[config.mk]
export PLATFORM = ihp-sg13g2
export DESIGN_NAME = snow64_scalar_line_access_unit
export DESIGN_NICKNAME = d
export VERILOG_FILES = /design/src/rtl/snow64_scalar_line_access_unit.sv
export SDC_FILE = /design/constraint.sdc
export NUM_CORES = 1
export LEC_CHECK = 0
export ABC_AREA = 1
export ABC_CLOCK_PERIOD_IN_PS = 2050
export BUFFER_PORTS_ARGS = -buffer_cell sg13g2_buf_2
export CAP_MARGIN = 20
export CELL_PAD_IN_SITES_DETAIL_PLACEMENT = 0
export CELL_PAD_IN_SITES_GLOBAL_PLACEMENT = 1
export CORE_ASPECT_RATIO = 1.4
export CORE_MARGIN = 20
export CORE_UTILIZATION = 39
export DETAILED_ROUTE_END_ITERATION = 6
export GPL_TIMING_DRIVEN = 0
export PLACE_DENSITY_LB_ADDON = 0.1
export SLEW_MARGIN = 20
export SYNTH_ARGS = -nofsm -noshare
export SYNTH_HDL_FRONTEND = slang
export SYNTH_SLANG_ARGS = --single-unit
[constraint.sdc]
create_clock -name clk -period 2.05 [get_ports clk]
set_input_delay 0.41 -clock clk [delete_from_list [all_inputs] [get_ports clk]]
set_output_delay 0.41 -clock clk [all_outputs]
set_load 0.01 [all_outputs]
[src/rtl/snow64_scalar_line_access_unit.sv]
// snow64_scalar_line_access_unit: one-at-a-time scalar load/store engine over 256-bit LAR lines.
// Reads the line, then either extracts and extends the scalar or merges it and writes the line back.
module snow64_scalar_line_access_unit #(
    parameter int LAR_IDX_W  = 4,
    parameter int RD_LATENCY = 1
) (
    input  logic                 clk,
    input  logic                 rst_n,
    input  logic                 req_valid,
    output logic                 req_ready,
    input  logic                 req_is_write,
    input  logic [LAR_IDX_W-1:0] req_lar_idx,
    input  logic [1:0]           req_data_type,
    input  logic [1:0]           req_int_type_size,
    input  logic [4:0]           req_data_offset,
    input  logic [63:0]          req_scalar,
    output logic                 line_rd_en,
    output logic [LAR_IDX_W-1:0] line_rd_idx,
    input  logic [255:0]         line_rd_data,
    output logic                 line_wr_en,
    output logic [LAR_IDX_W-1:0] line_wr_idx,
    output logic [255:0]         line_wr_data,
    output logic                 resp_valid,
    input  logic                 resp_ready,
    output logic [63:0]          resp_scalar,
    output logic                 resp_was_write,
    output logic                 resp_err
);
    localparam int CNT_W = 3;

    typedef enum logic [2:0] {IDLE, RD_WAIT, EXTRACT, MERGE, RESP} state_t;

    state_t               state_q, state_d;
    logic                 is_write_q, is_write_d;
    logic [LAR_IDX_W-1:0] lar_idx_q, lar_idx_d;
    logic [1:0]           data_type_q, data_type_d;
    logic [1:0]           size_log_q, size_log_d;
    logic [4:0]           offset_q, offset_d;
    logic [63:0]          scalar_q, scalar_d;
    logic [255:0]         line_q, line_d;
    logic [CNT_W-1:0]     cnt_q, cnt_d;
    logic [63:0]          resp_scalar_q, resp_scalar_d;
    logic                 resp_err_q, resp_err_d;

    logic                 reserved;
    logic [7:0]           bit_sh;
    logic [63:0]          elem_mask, raw, extracted;
    logic                 sgn;
    logic [255:0]         merged;

    assign reserved = req_data_type == 2'd3;

    // Element-aligned bit position: clear the offset bits below the element size.
    always_comb begin
        bit_sh    = {req_data_offset & 5'd0, 3'd0};
        bit_sh    = {offset_q & ~((5'd1 << size_log_q) - 5'd1), 3'd0};
        elem_mask = size_log_q == 2'd0 ? 64'hFF :
                    size_log_q == 2'd1 ? 64'hFFFF :
                    size_log_q == 2'd2 ? 64'hFFFF_FFFF : '1;
        raw       = 64'(line_q >> bit_sh) & elem_mask;
        sgn       = size_log_q == 2'd0 ? raw[7] :
                    size_log_q == 2'd1 ? raw[15] :
                    size_log_q == 2'd2 ? raw[31] : raw[63];
        extracted = (data_type_q == 2'd1 && sgn) ? (raw | ~elem_mask) : raw;
        merged    = (line_q & ~({192'd0, elem_mask} << bit_sh)) |
                    ({192'd0, scalar_q & elem_mask} << bit_sh);
    end

    always_comb begin
        state_d       = state_q;
        is_write_d    = is_write_q;
        lar_idx_d     = lar_idx_q;
        data_type_d   = data_type_q;
        size_log_d    = size_log_q;
        offset_d      = offset_q;
        scalar_d      = scalar_q;
        line_d        = line_q;
        cnt_d         = cnt_q;
        resp_scalar_d = resp_scalar_q;
        resp_err_d    = resp_err_q;
        case (state_q)
            IDLE: if (req_valid) begin
                is_write_d    = req_is_write;
                lar_idx_d     = req_lar_idx;
                data_type_d   = req_data_type;
                size_log_d    = req_data_type == 2'd2 ? 2'd1 : req_int_type_size;
                offset_d      = req_data_offset;
                scalar_d      = req_scalar;
                resp_scalar_d = '0;
                resp_err_d    = reserved;
                cnt_d         = CNT_W'(RD_LATENCY);
                state_d       = reserved ? RESP : RD_WAIT;
            end
            RD_WAIT: begin
                cnt_d = cnt_q - 3'd1;
                if (cnt_d == '0) begin
                    line_d  = line_rd_data;
                    state_d = is_write_q ? MERGE : EXTRACT;
                end
            end
            EXTRACT: begin
                resp_scalar_d = extracted;
                state_d       = RESP;
            end
            MERGE: state_d = RESP;
            RESP: if (resp_ready) state_d = IDLE;
            default: state_d = IDLE;
        endcase
    end

    always_ff @(posedge clk or negedge rst_n) begin
        if (!rst_n) begin
            state_q       <= IDLE;
            is_write_q    <= 1'b0;
            lar_idx_q     <= '0;
            data_type_q   <= '0;
            size_log_q    <= '0;
            offset_q      <= '0;
            scalar_q      <= '0;
            line_q        <= '0;
            cnt_q         <= '0;
            resp_scalar_q <= '0;
            resp_err_q    <= 1'b0;
        end else begin
            state_q       <= state_d;
            is_write_q    <= is_write_d;
            lar_idx_q     <= lar_idx_d;
            data_type_q   <= data_type_d;
            size_log_q    <= size_log_d;
            offset_q      <= offset_d;
            scalar_q      <= scalar_d;
            line_q        <= line_d;
            cnt_q         <= cnt_d;
            resp_scalar_q <= resp_scalar_d;
            resp_err_q    <= resp_err_d;
        end
    end

    // The read is issued in the accept cycle itself; reserved types never touch the line.
    assign req_ready      = state_q == IDLE;
    assign line_rd_en     = req_ready && req_valid && !reserved;
    assign line_rd_idx    = line_rd_en ? req_lar_idx : '0;
    assign line_wr_en     = state_q == MERGE;
    assign line_wr_idx    = lar_idx_q;
    assign line_wr_data   = line_wr_en ? merged : '0;
    assign resp_valid     = state_q == RESP;
    assign resp_scalar    = resp_scalar_q;
    assign resp_was_write = is_write_q;
    assign resp_err       = resp_err_q;
endmodule

Yosys cells after proc, flatten, opt, wreduce, memory -nomap -nowiden
Cells that the tools add are included.
W data, S select, Z words.
- logic and storage cells: 73
- register bits: 405
- input port bits: 338
- add/subtract/negate cells: 2
- shift operators: 4
- mux-type cells: 20
- equality and inequality tests: 12
- reduce and logical (&&, ||, !) cells: 15
- bitwise gates (word level): 9
- operators with widths (kind ; number):
    $shl A64 B8 Y256 ; 2
    $mux W64 ; 5
    $and A256 B256 Y256 ; 1
    $mux W256 ; 1
    $not A256 Y256 ; 1
    $or A256 B256 Y256 ; 1
    $shr A256 B8 Y64 ; 1
    $and A64 B64 Y64 ; 2
    $pmux W64 S2 ; 1
    $not A64 Y64 ; 1
    $or A64 B64 Y64 ; 1
    $mux W3 ; 5
    $pmux W3 S4 ; 1
    $reduce_and A2 Y1 ; 4
    $eq A2 B2 Y1 const B ; 3
    $eq A3 B2 Y1 const B ; 2
    $logic_not A3 Y1 ; 2
    $pmux W3 S2 ; 1
    $and A5 B5 Y5 ; 1
    $not A5 Y5 ; 1
    $shl A1 B2 Y5 const A ; 1
    $sub A5 B1 Y5 const B ; 1
    $eq A2 B1 Y1 const B ; 2
    $mux W1 ; 4
    other kinds (13) ; 17

Depth between registers and ports, before layout
Gate-level depths: netlist (run 1).
- depth in word-level cells: 12
- depth in mapped cells: 23
- gate-level depth less buffers: 18

Worst setup path after synthesis (run 1)
No wires, ideal clock.
- path kind: register to output
- start: register size_log_q[1]
- end: output port line_wr_data[255]
- data arrival time: 1622 ps
- slack: 18 ps
- stages on the path, launching flop included: 20
- path buffers: 10
- path through: dfrbpq_1 -> buf_16 -> nor2_2 -> buf_8 -> nand2_2 -> buf_8 -> buf_16 -> buf_16 -> buf_16 -> buf_16 -> buf_16 -> o21ai_1 -> nand2_1 -> o21ai_1 -> buf_4 -> nand2_2 -> o21ai_1 -> buf_2 -> nand3_1 -> a21oi_1
- cells in the longest elaborated chain, start to end: 9
- elaborated cells between the ends (all ways): 17
- those cells by class: add/sub (1); eq/ne (2); shift (3); mux (4); bitwise (6); reduce/logical (1)
- RTL lines (item ; line ; RTL):
    start: declaration ; 37 ; logic [1:0] size_log_q, size_log_d;
    start signal: assignment ; 129 ; size_log_q <= size_log_d;
    $shl A1 B2 Y5 or $eq A2 B2 Y1 (tied branches) ; 56, 59 ;
    $sub A5 B1 Y5 or $mux W64 (tied branches) ; 56, 59 ;
    $not A5 Y5 or $mux W64 (tied branches) ; 56, 58 ;
    $and A5 B5 Y5 or $mux W64 (tied branches) ; 56, 57 ;
    $shl A64 B8 Y256 ; 65 ; merged = (line_q & ~({192'd0, elem_mask} << bit_sh)) |
    $not A256 Y256 ; 65 ;
    $and A256 B256 Y256 ; 65 ;
    $or A256 B256 Y256 * ; 65 ;
    $mux W256 * ; 145 ; assign line_wr_data = line_wr_en ? merged : '0;
    end: declaration ; 22 ; output logic [255:0] line_wr_data,
Every way passes the cells marked *; elsewhere a longest branch is shown, timed or not.

Worst setup path after layout (run 1)
- start: register size_log_q[1]
- end: register resp_scalar_q[59] (netlist: resp_scalar[59])
- cells in the longest elaborated chain, start to end: 12
- elaborated cells between the ends (all ways): 20
- those cells by class: add/sub (1); eq/ne (2); shift (2); mux (8); bitwise (5); reduce/logical (2)
- RTL lines (item ; line ; RTL):
    $shl A1 B2 Y5 ; 56 ; bit_sh = {offset_q & ~((5'd1 << size_log_q) - 5'd1), 3'd0};
    $sub A5 B1 Y5 ; 56 ;
    $not A5 Y5 ; 56 ;
    $and A5 B5 Y5 ; 56 ;
    $shr A256 B8 Y64 ; 60 ; raw = 64'(line_q >> bit_sh) & elem_mask;
    $and A64 B64 Y64 ; 60 ;
    $mux W1 ; 63 ; size_log_q == 2'd2 ? raw[31] : raw[63];
    $mux W1 ; 62 ; size_log_q == 2'd1 ? raw[15] :
    $mux W1 ; 61 ; sgn = size_log_q == 2'd0 ? raw[7] :
    $logic_and A1 B1 Y1 ; 64 ; extracted = (data_type_q == 2'd1 && sgn) ? (raw | ~elem_mask) : raw;
    $mux W64 * ; 64 ;
    $pmux W64 S2 * ; 81 ; case (state_q)
    end signal: assignment ; 134 ; resp_scalar_q <= resp_scalar_d;
    end: declaration ; 42 ; logic [63:0] resp_scalar_q, resp_scalar_d;
Marked as above.
A chain may end at the register's enable or synchronous reset.

==> results of run 1 <==
[critical path: cells and delay by family (launching register included)]
kind / cells / cell delay (ns)
simple gates: 9 / 0.61
buf+inv: 23 / 1.83
compound gates: 2 / 0.38
flops: 1 / 0.20
[state kept, by name, summed over array words and instances, names as in the netlist]
signal / flops
scalar_q: 64
offset_q: 5
line_q: 256
line_wr_idx: 4
data_type_q: 2
resp_scalar: 64
cnt_q: 3
state_q: 3
resp_was_write: 1
size_log_q: 2
resp_err: 1
[power by group]
group          internal (W)  total [W]  switching (W)
Sequential           0.0160     0.0190        0.00297
Clock               0.00464    0.00729        0.00264
Combinational        0.0159     0.0432         0.0272
Total                0.0366     0.0695         0.0328
[metal layers]
metal   track usage [%]  part of all wire (%)  wire [um]
Metal2            47.43                    37     116600
Metal3            35.39                    42     132000
Metal4            11.32                    20      61880
Metal5           0.2652                   2.0       6258
[logic make-up after synthesis]
kind of cell / count (synthesis) / synth area share (%)
multiplexers: 119 / 3.968
AO/OA/AOI/OAI: 1172 / 20.05
flip-flops: 405 / 36.47
buffers and inverters: 716 / 12.60
AND/OR/NAND/NOR: 1790 / 26.92
[area by class of cell]
| type | instances | share of cell area [%] |
|---|---|---|
| flip-flops and latches | 405 | 26.49 |
| multi-input cells | 3081 | 39.06 |
| inverters | 280 | 2.166 |
| plain buffers | 429 | 8.261 |
| clock buffers | 66 | 3.968 |
| repair buffers | 1347 | 20.05 |
[timing repair]
action	CTS	global route
setup buffers	214	71
hold buffers	0	0
pin swaps	176	122
endpoints found under the setup margin	503	557
resized for setup	733	288
[synthesized netlist by cell type]
master	instances	area, um^2
sg13g2_a21o_1	27	342.9
sg13g2_a21oi_1	443	4019
sg13g2_a21oi_2	11	159.7
sg13g2_a221oi_1	14	203.2
sg13g2_a22oi_1	24	260.4
sg13g2_and2_1	11	99.79
sg13g2_and3_1	1	12.70
sg13g2_buf_1	186	1350
sg13g2_buf_16	25	1134
sg13g2_buf_2	137	1243
sg13g2_buf_4	56	812.9
sg13g2_buf_8	32	754.8
sg13g2_dfrbpq_1	405	19840
sg13g2_inv_1	275	1497
sg13g2_inv_2	2	14.52
sg13g2_inv_4	1	10.89
sg13g2_inv_8	2	36.29
sg13g2_mux2_1	119	2159
sg13g2_nand2_1	947	6873
sg13g2_nand2_2	150	1633
sg13g2_nand2b_1	49	444.5
sg13g2_nand3_1	384	3484
sg13g2_nand3b_1	7	88.91
sg13g2_nand4_1	5	54.43
sg13g2_nor2_1	176	1277
sg13g2_nor2_2	10	108.9
sg13g2_nor2b_1	6	54.43
sg13g2_nor2b_2	2	25.40
sg13g2_nor3_1	16	145.2
sg13g2_nor3_2	2	32.66
sg13g2_nor4_1	14	152.4
sg13g2_nor4_2	4	87.09
sg13g2_o21ai_1	653	5924
sg13g2_or2_1	1	9.072
sg13g2_or3_1	5	63.50
[final timing paths]
kind | from | to | cells past startpoint
min in group asynchronous | rst_n | line_q[163] | 3
max in group asynchronous | rst_n | line_q[159] | 7
worst min register to register | resp_scalar[63] | resp_scalar[63] | 2
worst min-delay path | line_rd_data[49] | line_q[49] | 3
worst max-delay path | size_log_q[1] | resp_scalar[59] | 34
worst max register to register | size_log_q[1] | resp_scalar[59] | 34
[through the flow]
| step | setup TNS, ns | util, % | hold slack, ns | power [W] |
|---|---|---|---|---|
| 3_3_place_gp | -1607.51 | 43.75 | 0.2761 | 0.05009 |
| 5_1_grt | -399.72 | 54.16 | 0.1710 | 0.07043 |
| 6_report | -328.26 | 54.16 | 0.2571 | 0.06946 |
| 2_1_floorplan | 0 | - | 0.2731 | 0.03523 |
| 4_1_cts | -322.43 | 52.43 | 0.1941 | 0.06449 |
| 3_5_place_dp | -724.82 | 45.83 | 0.2850 | 0.05227 |
==> qor.yml, run 1 <==
outcome: "complete, but fails checks"
violations: "design-rule violations, negative setup slack"
critical_path_arrival_ns: 3.35
finalWorstSetupSlack_ns: -1.098
fin_worst_skew_ns: 0.01571
io_pins: 672
area.growth.synth_to_final_pct: 37.65
postSynthCellCount: 4202
synthesis.area_per_instance_um2: 12.95
die_height_um: 481.9
design.final.nets: 5942
ir_worst_vdd_uv: 84930
ant_nets: 0
initial_utilization_pct: 39.35
synth.net_count: 4540
timing.fmax_ghz: 0.3176
placeableCoreArea_um2: 138300
cts_htree_levels: 3
gr-total-overflow: 0
crit_top_cell: "sg13g2_buf_16"
detailedPlace.worstSlack_ns: -3.623
routedWlPerCell_um: 56.47
endpoint_kind: "register"
gr-usage-all-layers_pct: 23.01
pwr_density_cell_nw_per_um2: 927.5
tritoncts.num_buffers: 60
grt_start_max_net_pins: 9
yosys.cell_types.count: 35
cts_buffer_depth: 3
crit_required_ns: 2.25
total_leakage_power_nw: 4462
worst_skew_pair.late_latency_ns: 0.32
placement_rows: 116
antenna_diode_count: 0
unrepaired_setup_endpoints_after_global_routing: "yes"
finalNonFillerCells: 5608
tritoncts: "done"
floorplan.die_area_um2: 171400
finalHoldViolCount: 0
clockRootBuffer: "sg13g2_buf_16"
setup_violations: 514
num_clock_sinks: 405
synth.ff_latch_count: 405
post-route-drc-count: 1
number_of_well_taps: 0
setup.reg_to_reg.worst_slack_ns: -1.10
floorplan.die.width_um: 355.7
grt_first_pass_wirelength_um: 399300
final_design_area_no_fill_um2: 74890
fraction_of_the_yosys_area_taken_by_sequential_cells_pct: 36.47
cpPeakStageDelay_ns: 0.26
critical_path_class: "register to register"
max_slew.worst_pin.slew_ns: 0.5941
multiInputGateArea_um2: 29250
timing.critical_path.fanout_max: 6
min_period_ns: 3.148
drv_fanout: 0
hpwl_um: 270800
dpl.cell_count: 5270
initialDrtViolationCount: 6292
drt-total-wl_um: 316700
grt_pass1_vias: 37656
number_of_antenna_violations_at_the_first_check_in_global_routing: 2
path_clk_slew_ns: 0.03
headroom_to_the_max_slew_limit_pct: 76.31
fillerInstances: 8362
seqCellArea_um2: 19840
worst_path_max_delay_cell: "sg13g2_o21ai_1"
timing.final.crit_share_pct: 153.6
maxCapViolCount: 0
mostFrequentLayoutCell: "sg13g2_buf_2"
syn_area_um2: 54410
place.gp.congestion: 0.7894
vias_per_cell: 7.412
drt-pass1-iter-count: 7
io_buffer_count: 671
placed_area_um2: 63380
worst_hold_path_type: "primary input to register"
vias: 41569
final_layout_size_suffix_gt1_share_pct: 32.77
ys_warn_count: 1
timing_max_transition_violations_final: 0
final_cell_mix: "906 x sg13g2_buf_2, 875 x sg13g2_nand2_1, 653 x sg13g2_o21ai_1"
timing.critical_path.from_type: "register"
No activity file was read; power rests on OpenSTA's default activity.
==> run 2, diff against run 1 <==
--- a/config.mk
+++ b/config.mk
@@ -14,6 +14,7 @@
 export CORE_ASPECT_RATIO = 1.4
 export CORE_MARGIN = 20
 export CORE_UTILIZATION = 39
+export CTS_CLUSTER_DIAMETER = 150
 export DETAILED_ROUTE_END_ITERATION = 6
 export GPL_TIMING_DRIVEN = 0
 export PLACE_DENSITY_LB_ADDON = 0.1
@@ -21,3 +22,4 @@
 export SYNTH_ARGS = -nofsm -noshare
 export SYNTH_HDL_FRONTEND = slang
 export SYNTH_SLANG_ARGS = --single-unit
+export TNS_END_PERCENT = 1
==> run 2 against run 1 <==
Against the previous run:
- the flow finishes with violations (negative setup slack)
- final cell count is 3.8% lower
- global-route usage is 0.13 points lower
- worst hold slack better by 0.0035 ns
- setup slack better by 0.064 ns
- routed wire length is 1.3% lower
- first-iteration DRC count is 12% lower
- via count is 3.8% lower
- non-clock buffer count is 216 lower
==> qor.yml, run 2 (synthesis results as in run 1) <==
ff2ff_path_depth: 26  # -24%
number_of_well_taps: 0  # unchanged
min_period_ns: 3.084  # -0.06436 ns
initial_utilization_pct: 39.35  # unchanged
net_sw_power_w: 0.03177  # -3.2%
placement_rows: 116  # unchanged
io_buffer_count: 671  # unchanged
critical_path_arrival_ns: 2.67  # -0.68 ns
final_cell_mix: "915 x sg13g2_nand2_1, 880 x sg13g2_buf_2, 653 x sg13g2_o21ai_1"
floorplan.die.width_um: 355.7  # unchanged
crit_required_ns: 1.64  # -0.61 ns
finalHoldViolCount: 0  # unchanged
route.layer.metal2.wl_um: 114600  # -1.7%
timing.critical_path.from_type: "register"
max_slew.worst_pin.slew_ns: 0.5947  # +0.0005627 ns
die_height_um: 481.9  # unchanged
clockRootBuffer: "sg13g2_buf_16"
fillerInstances: 8595  # +2.8%
total_leakage_power_nw: 4612  # +3.4%
post-route-drc-count: 0  # -1
worst_r2r_endpoint: "resp_scalar[22]"
critical_path_class: "register to output port"
grt_start_max_net_pins: 9  # unchanged
path_clk_slew_ns: 0.03  # about the same
placeableCoreArea_um2: 138300  # unchanged
area.growth.synth_to_final_pct: 30.90
power.share.sequential_pct: 28.7  # +1.3 points
unrepaired_setup_endpoints_after_global_routing: "yes"
grt_pass1_vias: 37046  # -1.6%
timing.hold.worst_endpoint: "line_q[49]"
timing.fmax_ghz: 0.3243  # +2.1%
finalWorstSetupSlack_ns: -1.034  # +0.06436 ns
tritoncts: "done"
cellInternalPower_w: 0.03423  # -6.5%
timing.critical_path.fanout_max: 8  # +2
drv_fanout: 0  # unchanged
route.metal4.wl_um: 60950  # -1.5%
io_pins: 672  # unchanged
timing.rr.start: "size_log_q[1]"
setup.reg_to_reg.worst_slack_ns: -0.97  # +0.13 ns
timing.final.crit_share_pct: 150.4  # -3.1 points
worst_hold_path_type: "primary input to register"
dpl.cell_count: 5270  # unchanged
outcome: "complete, but fails checks"
hpwl_um: 270800  # unchanged
finalNonFillerCells: 5393  # -3.8%
headroom_to_the_max_slew_limit_pct: 76.28  # about the same
cts_buffer_depth: 3  # unchanged
mostFrequentLayoutCell: "sg13g2_nand2_1"
num_clock_sinks: 405  # unchanged
grt_first_pass_wirelength_um: 396300  # -0.74%
setup_violations: 319  # -38%
initialDrtViolationCount: 5541  # -12%
final_layout_size_suffix_gt1_share_pct: 32.14  # -0.63 points
routedWlPerCell_um: 57.97  # +2.7%
fin_util_pct: 51.50  # -2.7 points
power.share.switching_pct: 48.13  # +0.86 points
gr-usage-all-layers_pct: 22.88  # -0.13 points
hold_path_depth: 3  # unchanged
holdCritStartpoint: "line_rd_data[49]"
placed_area_um2: 63380  # unchanged
cts_htree_levels: 3  # unchanged
top_reg_by_flops: "line_q"
combinationalPowerShare_pct: 60.3  # -1.8 points
final_design_area_no_fill_um2: 71220  # -4.9%
vias_per_cell: 7.417  # about the same
endpoint_kind: "output port"
pwr_density_cell_nw_per_um2: 926.9  # about the same
maxCapViolCount: 0  # unchanged
place.gp.congestion: 0.7894  # unchanged
ant_nets: 0  # unchanged
vias: 39999  # -3.8%
final.setup.tns_ns: -255.70  # +72.55 ns
timing_max_transition_violations_final: 0  # unchanged
floorplan.die_area_um2: 171400  # unchanged
fin_worst_skew_ns: 0.01224  # -0.003468 ns
power.clock.fraction_pct: 11.0  # +0.5 points
drt-total-wl_um: 312600  # -1.3%
number_of_antenna_violations_at_the_first_check_in_global_routing: 2  # unchanged
start_point_of_the_critical_path: "size_log_q[1]"
ir_worst_vdd_uv: 36410  # -57%
max_reg_flops: 256  # unchanged
detailroute.wirelength.metal3_um: 131200  # -0.58%
tritoncts.num_buffers: 60  # unchanged
violations: "negative setup slack"
worst_skew_pair.late_latency_ns: 0.31  # about the same
drt-pass1-iter-count: 7  # unchanged
design.final.nets: 5726  # -3.6%
gr-total-overflow: 0  # unchanged
## run 2: repair_timing
action | CTS | global route
gates resized for setup | 689 | 191
setup buffers | 50 | 8
hold buffers | 0 | 0
pin swaps | 52 | 65
endpoints found under the setup margin | 503 | 561
cloned | 0 | 0
## run 2: through the flow
stage / worst slack, ns / hold slack [ns] / total power (W)
detailed placement: -3.623 / 0.2850 / 0.05227
global placement: -4.016 / 0.2761 / 0.05009
CTS: -1.106 / 0.1941 / 0.06261
global route: -1.209 / 0.1640 / 0.06711
floorplan: 0.01848 / 0.2731 / 0.03523
finish: -1.034 / 0.2606 / 0.06601
## run 2: power by group through the flow
stage | registers [W] | clock network, W | logic [W]
final | 0.0190 | 0.00727 | 0.0398
after global routing | 0.0191 | 0.00746 | 0.0406
after CTS | 0.0188 | 0.00717 | 0.0367
after detailed placement | 0.0188 | 0 | 0.0334
after global placement | 0.0190 | 0 | 0.0311
after floorplan | 0.0173 | 0 | 0.0180
## run 2: critical path, stage by stage, from the launching register on
cell	delay, ns
sg13g2_dfrbpq_2	0.20
sg13g2_buf_16	0.08
sg13g2_nor2_2	0.07
sg13g2_buf_8	0.10
sg13g2_buf_4	0.10
sg13g2_buf_4	0.13
sg13g2_buf_8	0.09
sg13g2_buf_4	0.14
sg13g2_buf_4	0.13
sg13g2_buf_2	0.13
sg13g2_buf_4	0.15
sg13g2_buf_8	0.12
sg13g2_nand2_1	0.06
sg13g2_o21ai_1	0.06
sg13g2_buf_4	0.14
sg13g2_nand2_2	0.04
sg13g2_o21ai_1	0.07
sg13g2_buf_2	0.18
sg13g2_nand3_1	0.10
sg13g2_a21oi_2	0.13
sg13g2_buf_2	0.12
## run 2: routing by layer
metal	track usage, %	share of wire, %	vias to the layer above
Metal1	-	-	16671
Metal2	47.32	37	18931
Metal3	35.21	42	3749
Metal4	10.97	19	648
Metal5	0.3344	1.9	-
## run 2: layout make-up
cell class	count	area [um^2]	area share, %
diodes	1	5.443	0.007643
plain buffers	434	6136	8.616
clock buffers	66	2972	4.173
inverters	280	1606	2.255
multi-input cells	3081	29080	40.84
flip-flops and latches	405	19840	27.86
repair buffers	1126	11570	16.25
## run 2: worst max-delay path by stage
stage	slack, ns	cells past startpoint	to
after detailed placement	-3.62	28	resp_scalar[35]
after global placement	-4.02	1	line_q[185]
after floorplan	0.02	19	line_wr_data[255]
after global routing	-1.21	25	line_wr_data[254]
final	-1.03	20	line_wr_data[255]
after CTS	-1.11	25	line_wr_data[255]
==> run 3, diff against run 2 <==
--- a/config.mk
+++ b/config.mk
@@ -12,7 +12,7 @@
 export CELL_PAD_IN_SITES_DETAIL_PLACEMENT = 0
 export CELL_PAD_IN_SITES_GLOBAL_PLACEMENT = 1
 export CORE_ASPECT_RATIO = 1.4
-export CORE_MARGIN = 20
+export CORE_MARGIN = 25
 export CORE_UTILIZATION = 39
 export CTS_CLUSTER_DIAMETER = 150
 export DETAILED_ROUTE_END_ITERATION = 6
==> run 3 against run 2 <==
Against the previous run:
- the flow finishes with violations (max-fanout violations, negative setup slack)
- clock skew about the same
- power is 0.57% lower
- routed wire length about the same
- clock power about the same
- die area up 4.9%
- setup slack better by 0.015 ns
- final cell count about the same
- non-clock buffer count decreased by 3
- utilization is 0.081 points higher
- worst hold slack worse by 0.0013 ns
==> qor.yml, run 3 (synthesis results as in run 1) <==
mostFrequentLayoutCell: "sg13g2_nand2_1"
timing.critical_path.fanout_max: 8  # unchanged
min_period_ns: 3.069  # -0.01511 ns
drt-total-wl_um: 312400  # about the same
cpPeakStageDelay_ns: 0.27  # +0.07 ns
hpwl_um: 271800  # +0.37%
die_height_um: 491.9  # +2.1%
final_design_area_no_fill_um2: 71220  # about the same
critical_path_arrival_ns: 2.66  # about the same
dpl.cell_count: 5272  # +0.038%
finalHoldViolCount: 0  # unchanged
timing.critical_path.from_type: "register"
unrepaired_setup_endpoints_after_global_routing: "yes"
grt.metal2_usage_pct: 47.26  # -0.056 points
initial_utilization_pct: 39.41  # +0.060 points
seqCellArea_um2: 19840  # unchanged
critPathBufInv: 8  # -5
design.final.nets: 5723  # -0.052%
ant_nets: 0  # unchanged
initialDrtViolationCount: 5751  # +3.8%
final.setup.tns_ns: -246.56  # +9.149 ns
max_reg_flops: 256  # unchanged
routedWlPerCell_um: 57.95  # about the same
io_buffer_count: 671  # unchanged
floorplan.die.width_um: 365.7  # +2.8%
timing.fmax_ghz: 0.3259  # +0.49%
detailedPlace.worstSlack_ns: -3.156  # +0.4677 ns
path_clk_slew_ns: 0.03  # about the same
total_leakage_power_nw: 4596  # -0.36%
area.growth.synth_to_final_pct: 30.90  # about the same
placeableCoreArea_um2: 138100  # -0.15%
grt_first_pass_wirelength_um: 395600  # -0.17%
crit_required_ns: 1.64  # about the same
maxCapViolCount: 0  # unchanged
vias_per_cell: 7.431  # +0.19%
floorplan.die_area_um2: 179900  # +4.9%
gr-total-overflow: 0  # unchanged
timing.final.crit_share_pct: 149.7  # -0.74 points
cts_htree_levels: 3  # unchanged
multiInputGateArea_um2: 29100  # about the same
fillerInstances: 8600  # +0.058%
worst_path_max_delay_cell: "sg13g2_buf_2"
io_pins: 672  # unchanged
drt-pass1-iter-count: 6  # -1
crit_family: "buffers and inverters"
worst_skew_pair.late_latency_ns: 0.32  # about the same
grt_start_max_net_pins: 9  # unchanged
post-route-drc-count: 0  # unchanged
outcome: "complete, but fails checks"
top_reg_by_flops: "line_q"
clockRootBuffer: "sg13g2_buf_16"
crit_top_cell: "sg13g2_o21ai_1"
tritoncts.num_buffers: 60  # unchanged
final_cell_mix: "915 x sg13g2_nand2_1, 882 x sg13g2_buf_2, 653 x sg13g2_o21ai_1"
cts_buffer_depth: 3  # unchanged
place.gp.congestion: 0.7791  # -1.3%
vias: 40061  # +0.16%
placement_rows: 116  # unchanged
finalNonFillerCells: 5391  # -0.037%
drv_fanout: 1  # +1
worst_hold_path_type: "primary input to register"
number_of_well_taps: 0  # unchanged
headroom_to_the_max_slew_limit_pct: 76.72  # +0.43 points
timing.rr.start: "size_log_q[1]"
endpoint_kind: "output port"
detailroute.wirelength.metal3_um: 124000  # -5.5%
grt-busiest-layer: "Metal2"
cts_hold_buffers: 0  # unchanged
ordered_list_of_cells_on_the_worst_path: "buf_16, inv_1, nand2_2, buf_8, buf_1, buf_2, nand2_1, o21ai_1, nand2_1, o21ai_1, buf_4, nand2_2, o21ai_1, buf_4, nand3_1, a21oi_2, buf_2"
grt.metal3_usage_pct: 31.99  # -3.2 points
number_of_antenna_violations_at_the_first_check_in_global_routing: 2  # unchanged
timing_max_transition_violations_final: 0  # unchanged
grt.metal4_usage_pct: 9.717  # -1.3 points
route.metal4.wl_um: 58990  # -3.2%
grt_pass1_vias: 36608  # -1.2%
critical_path_class: "register to output port"
setup_violations: 319  # unchanged
start_point_of_the_critical_path: "size_log_q[1]"
placed_area_um2: 63390  # about the same
fin_util_pct: 51.58  # +0.081 points
max_slew.worst_pin.slew_ns: 0.5838  # -0.01086 ns
gr-usage-all-layers_pct: 21.77  # -1.1 points
tritoncts: "done"
num_clock_sinks: 405  # unchanged
violations: "max-fanout violations, negative setup slack"
finalWorstSetupSlack_ns: -1.019  # +0.01511 ns
holdCritStartpoint: "line_rd_data[148]"
fin_worst_skew_ns: 0.01269  # +0.0004445 ns
pwr_density_cell_nw_per_um2: 921.5  # -0.58%
final_layout_size_suffix_gt1_share_pct: 32.18  # +0.036 points
ir_worst_vdd_uv: 25490  # -30%
route.layer.metal2.wl_um: 123400  # +7.7%
## run 3: power by group
part	switching [W]	internal (W)	total, W
Combinational	0.0258	0.0135	0.0394
Clock	0.00259	0.00464	0.00724
Sequential	0.00300	0.0160	0.0190
## run 3: path summary, 6_finish.rpt
kind	end	slack, ns	cells past startpoint
min in group asynchronous	line_q[218]	0.68	2
max in group asynchronous	line_q[9]	0.17	7
hold reg to reg	resp_err	0.29	2
setup reg to reg	resp_scalar[34]	-0.91	22
hold / removal	line_q[148]	0.26	3
setup / recovery	line_wr_data[126]	-1.02	17
## run 3: metrics by stage
step | hold slack, ns | power (W)
floorplan | 0.2731 | 0.03523
global placement | 0.2783 | 0.04998
detailed placement | 0.2823 | 0.05207
CTS | 0.1704 | 0.06227
global route | 0.1547 | 0.06684
finish | 0.2593 | 0.06563
## run 3: per-layer routing
metal	vias to the layer above	part of all wire, %
Metal1	16644	-
Metal5	-	1.9
Metal4	627	19
Metal3	3916	40
Metal2	18874	40
## run 3: area by class of cell
cell class | instances | share of cell area (%)
diodes | 2 | 0.01529
plain buffers | 430 | 8.598
clock buffers | 66 | 4.173
inverters | 280 | 2.275
multi-input cells | 3081 | 40.86
flip-flops and latches | 405 | 27.86
repair buffers | 1127 | 16.21
## run 3: what timing repair did
item | 4_1_cts | 5_1_grt
setup endpoints to repair | 495 | 565
resized for setup | 696 | 192
pin swaps | 58 | 74
setup buffers | 50 | 9
## run 3: worst register-to-register path: cells and delay by family, from the launching register on
kind / cells / stage delay (ns)
AOI/OAI and AO/OA: 4 / 1.20
buffers and inverters: 13 / 1.13
and+or+nand+nor: 5 / 0.31
DFF: 1 / 0.21
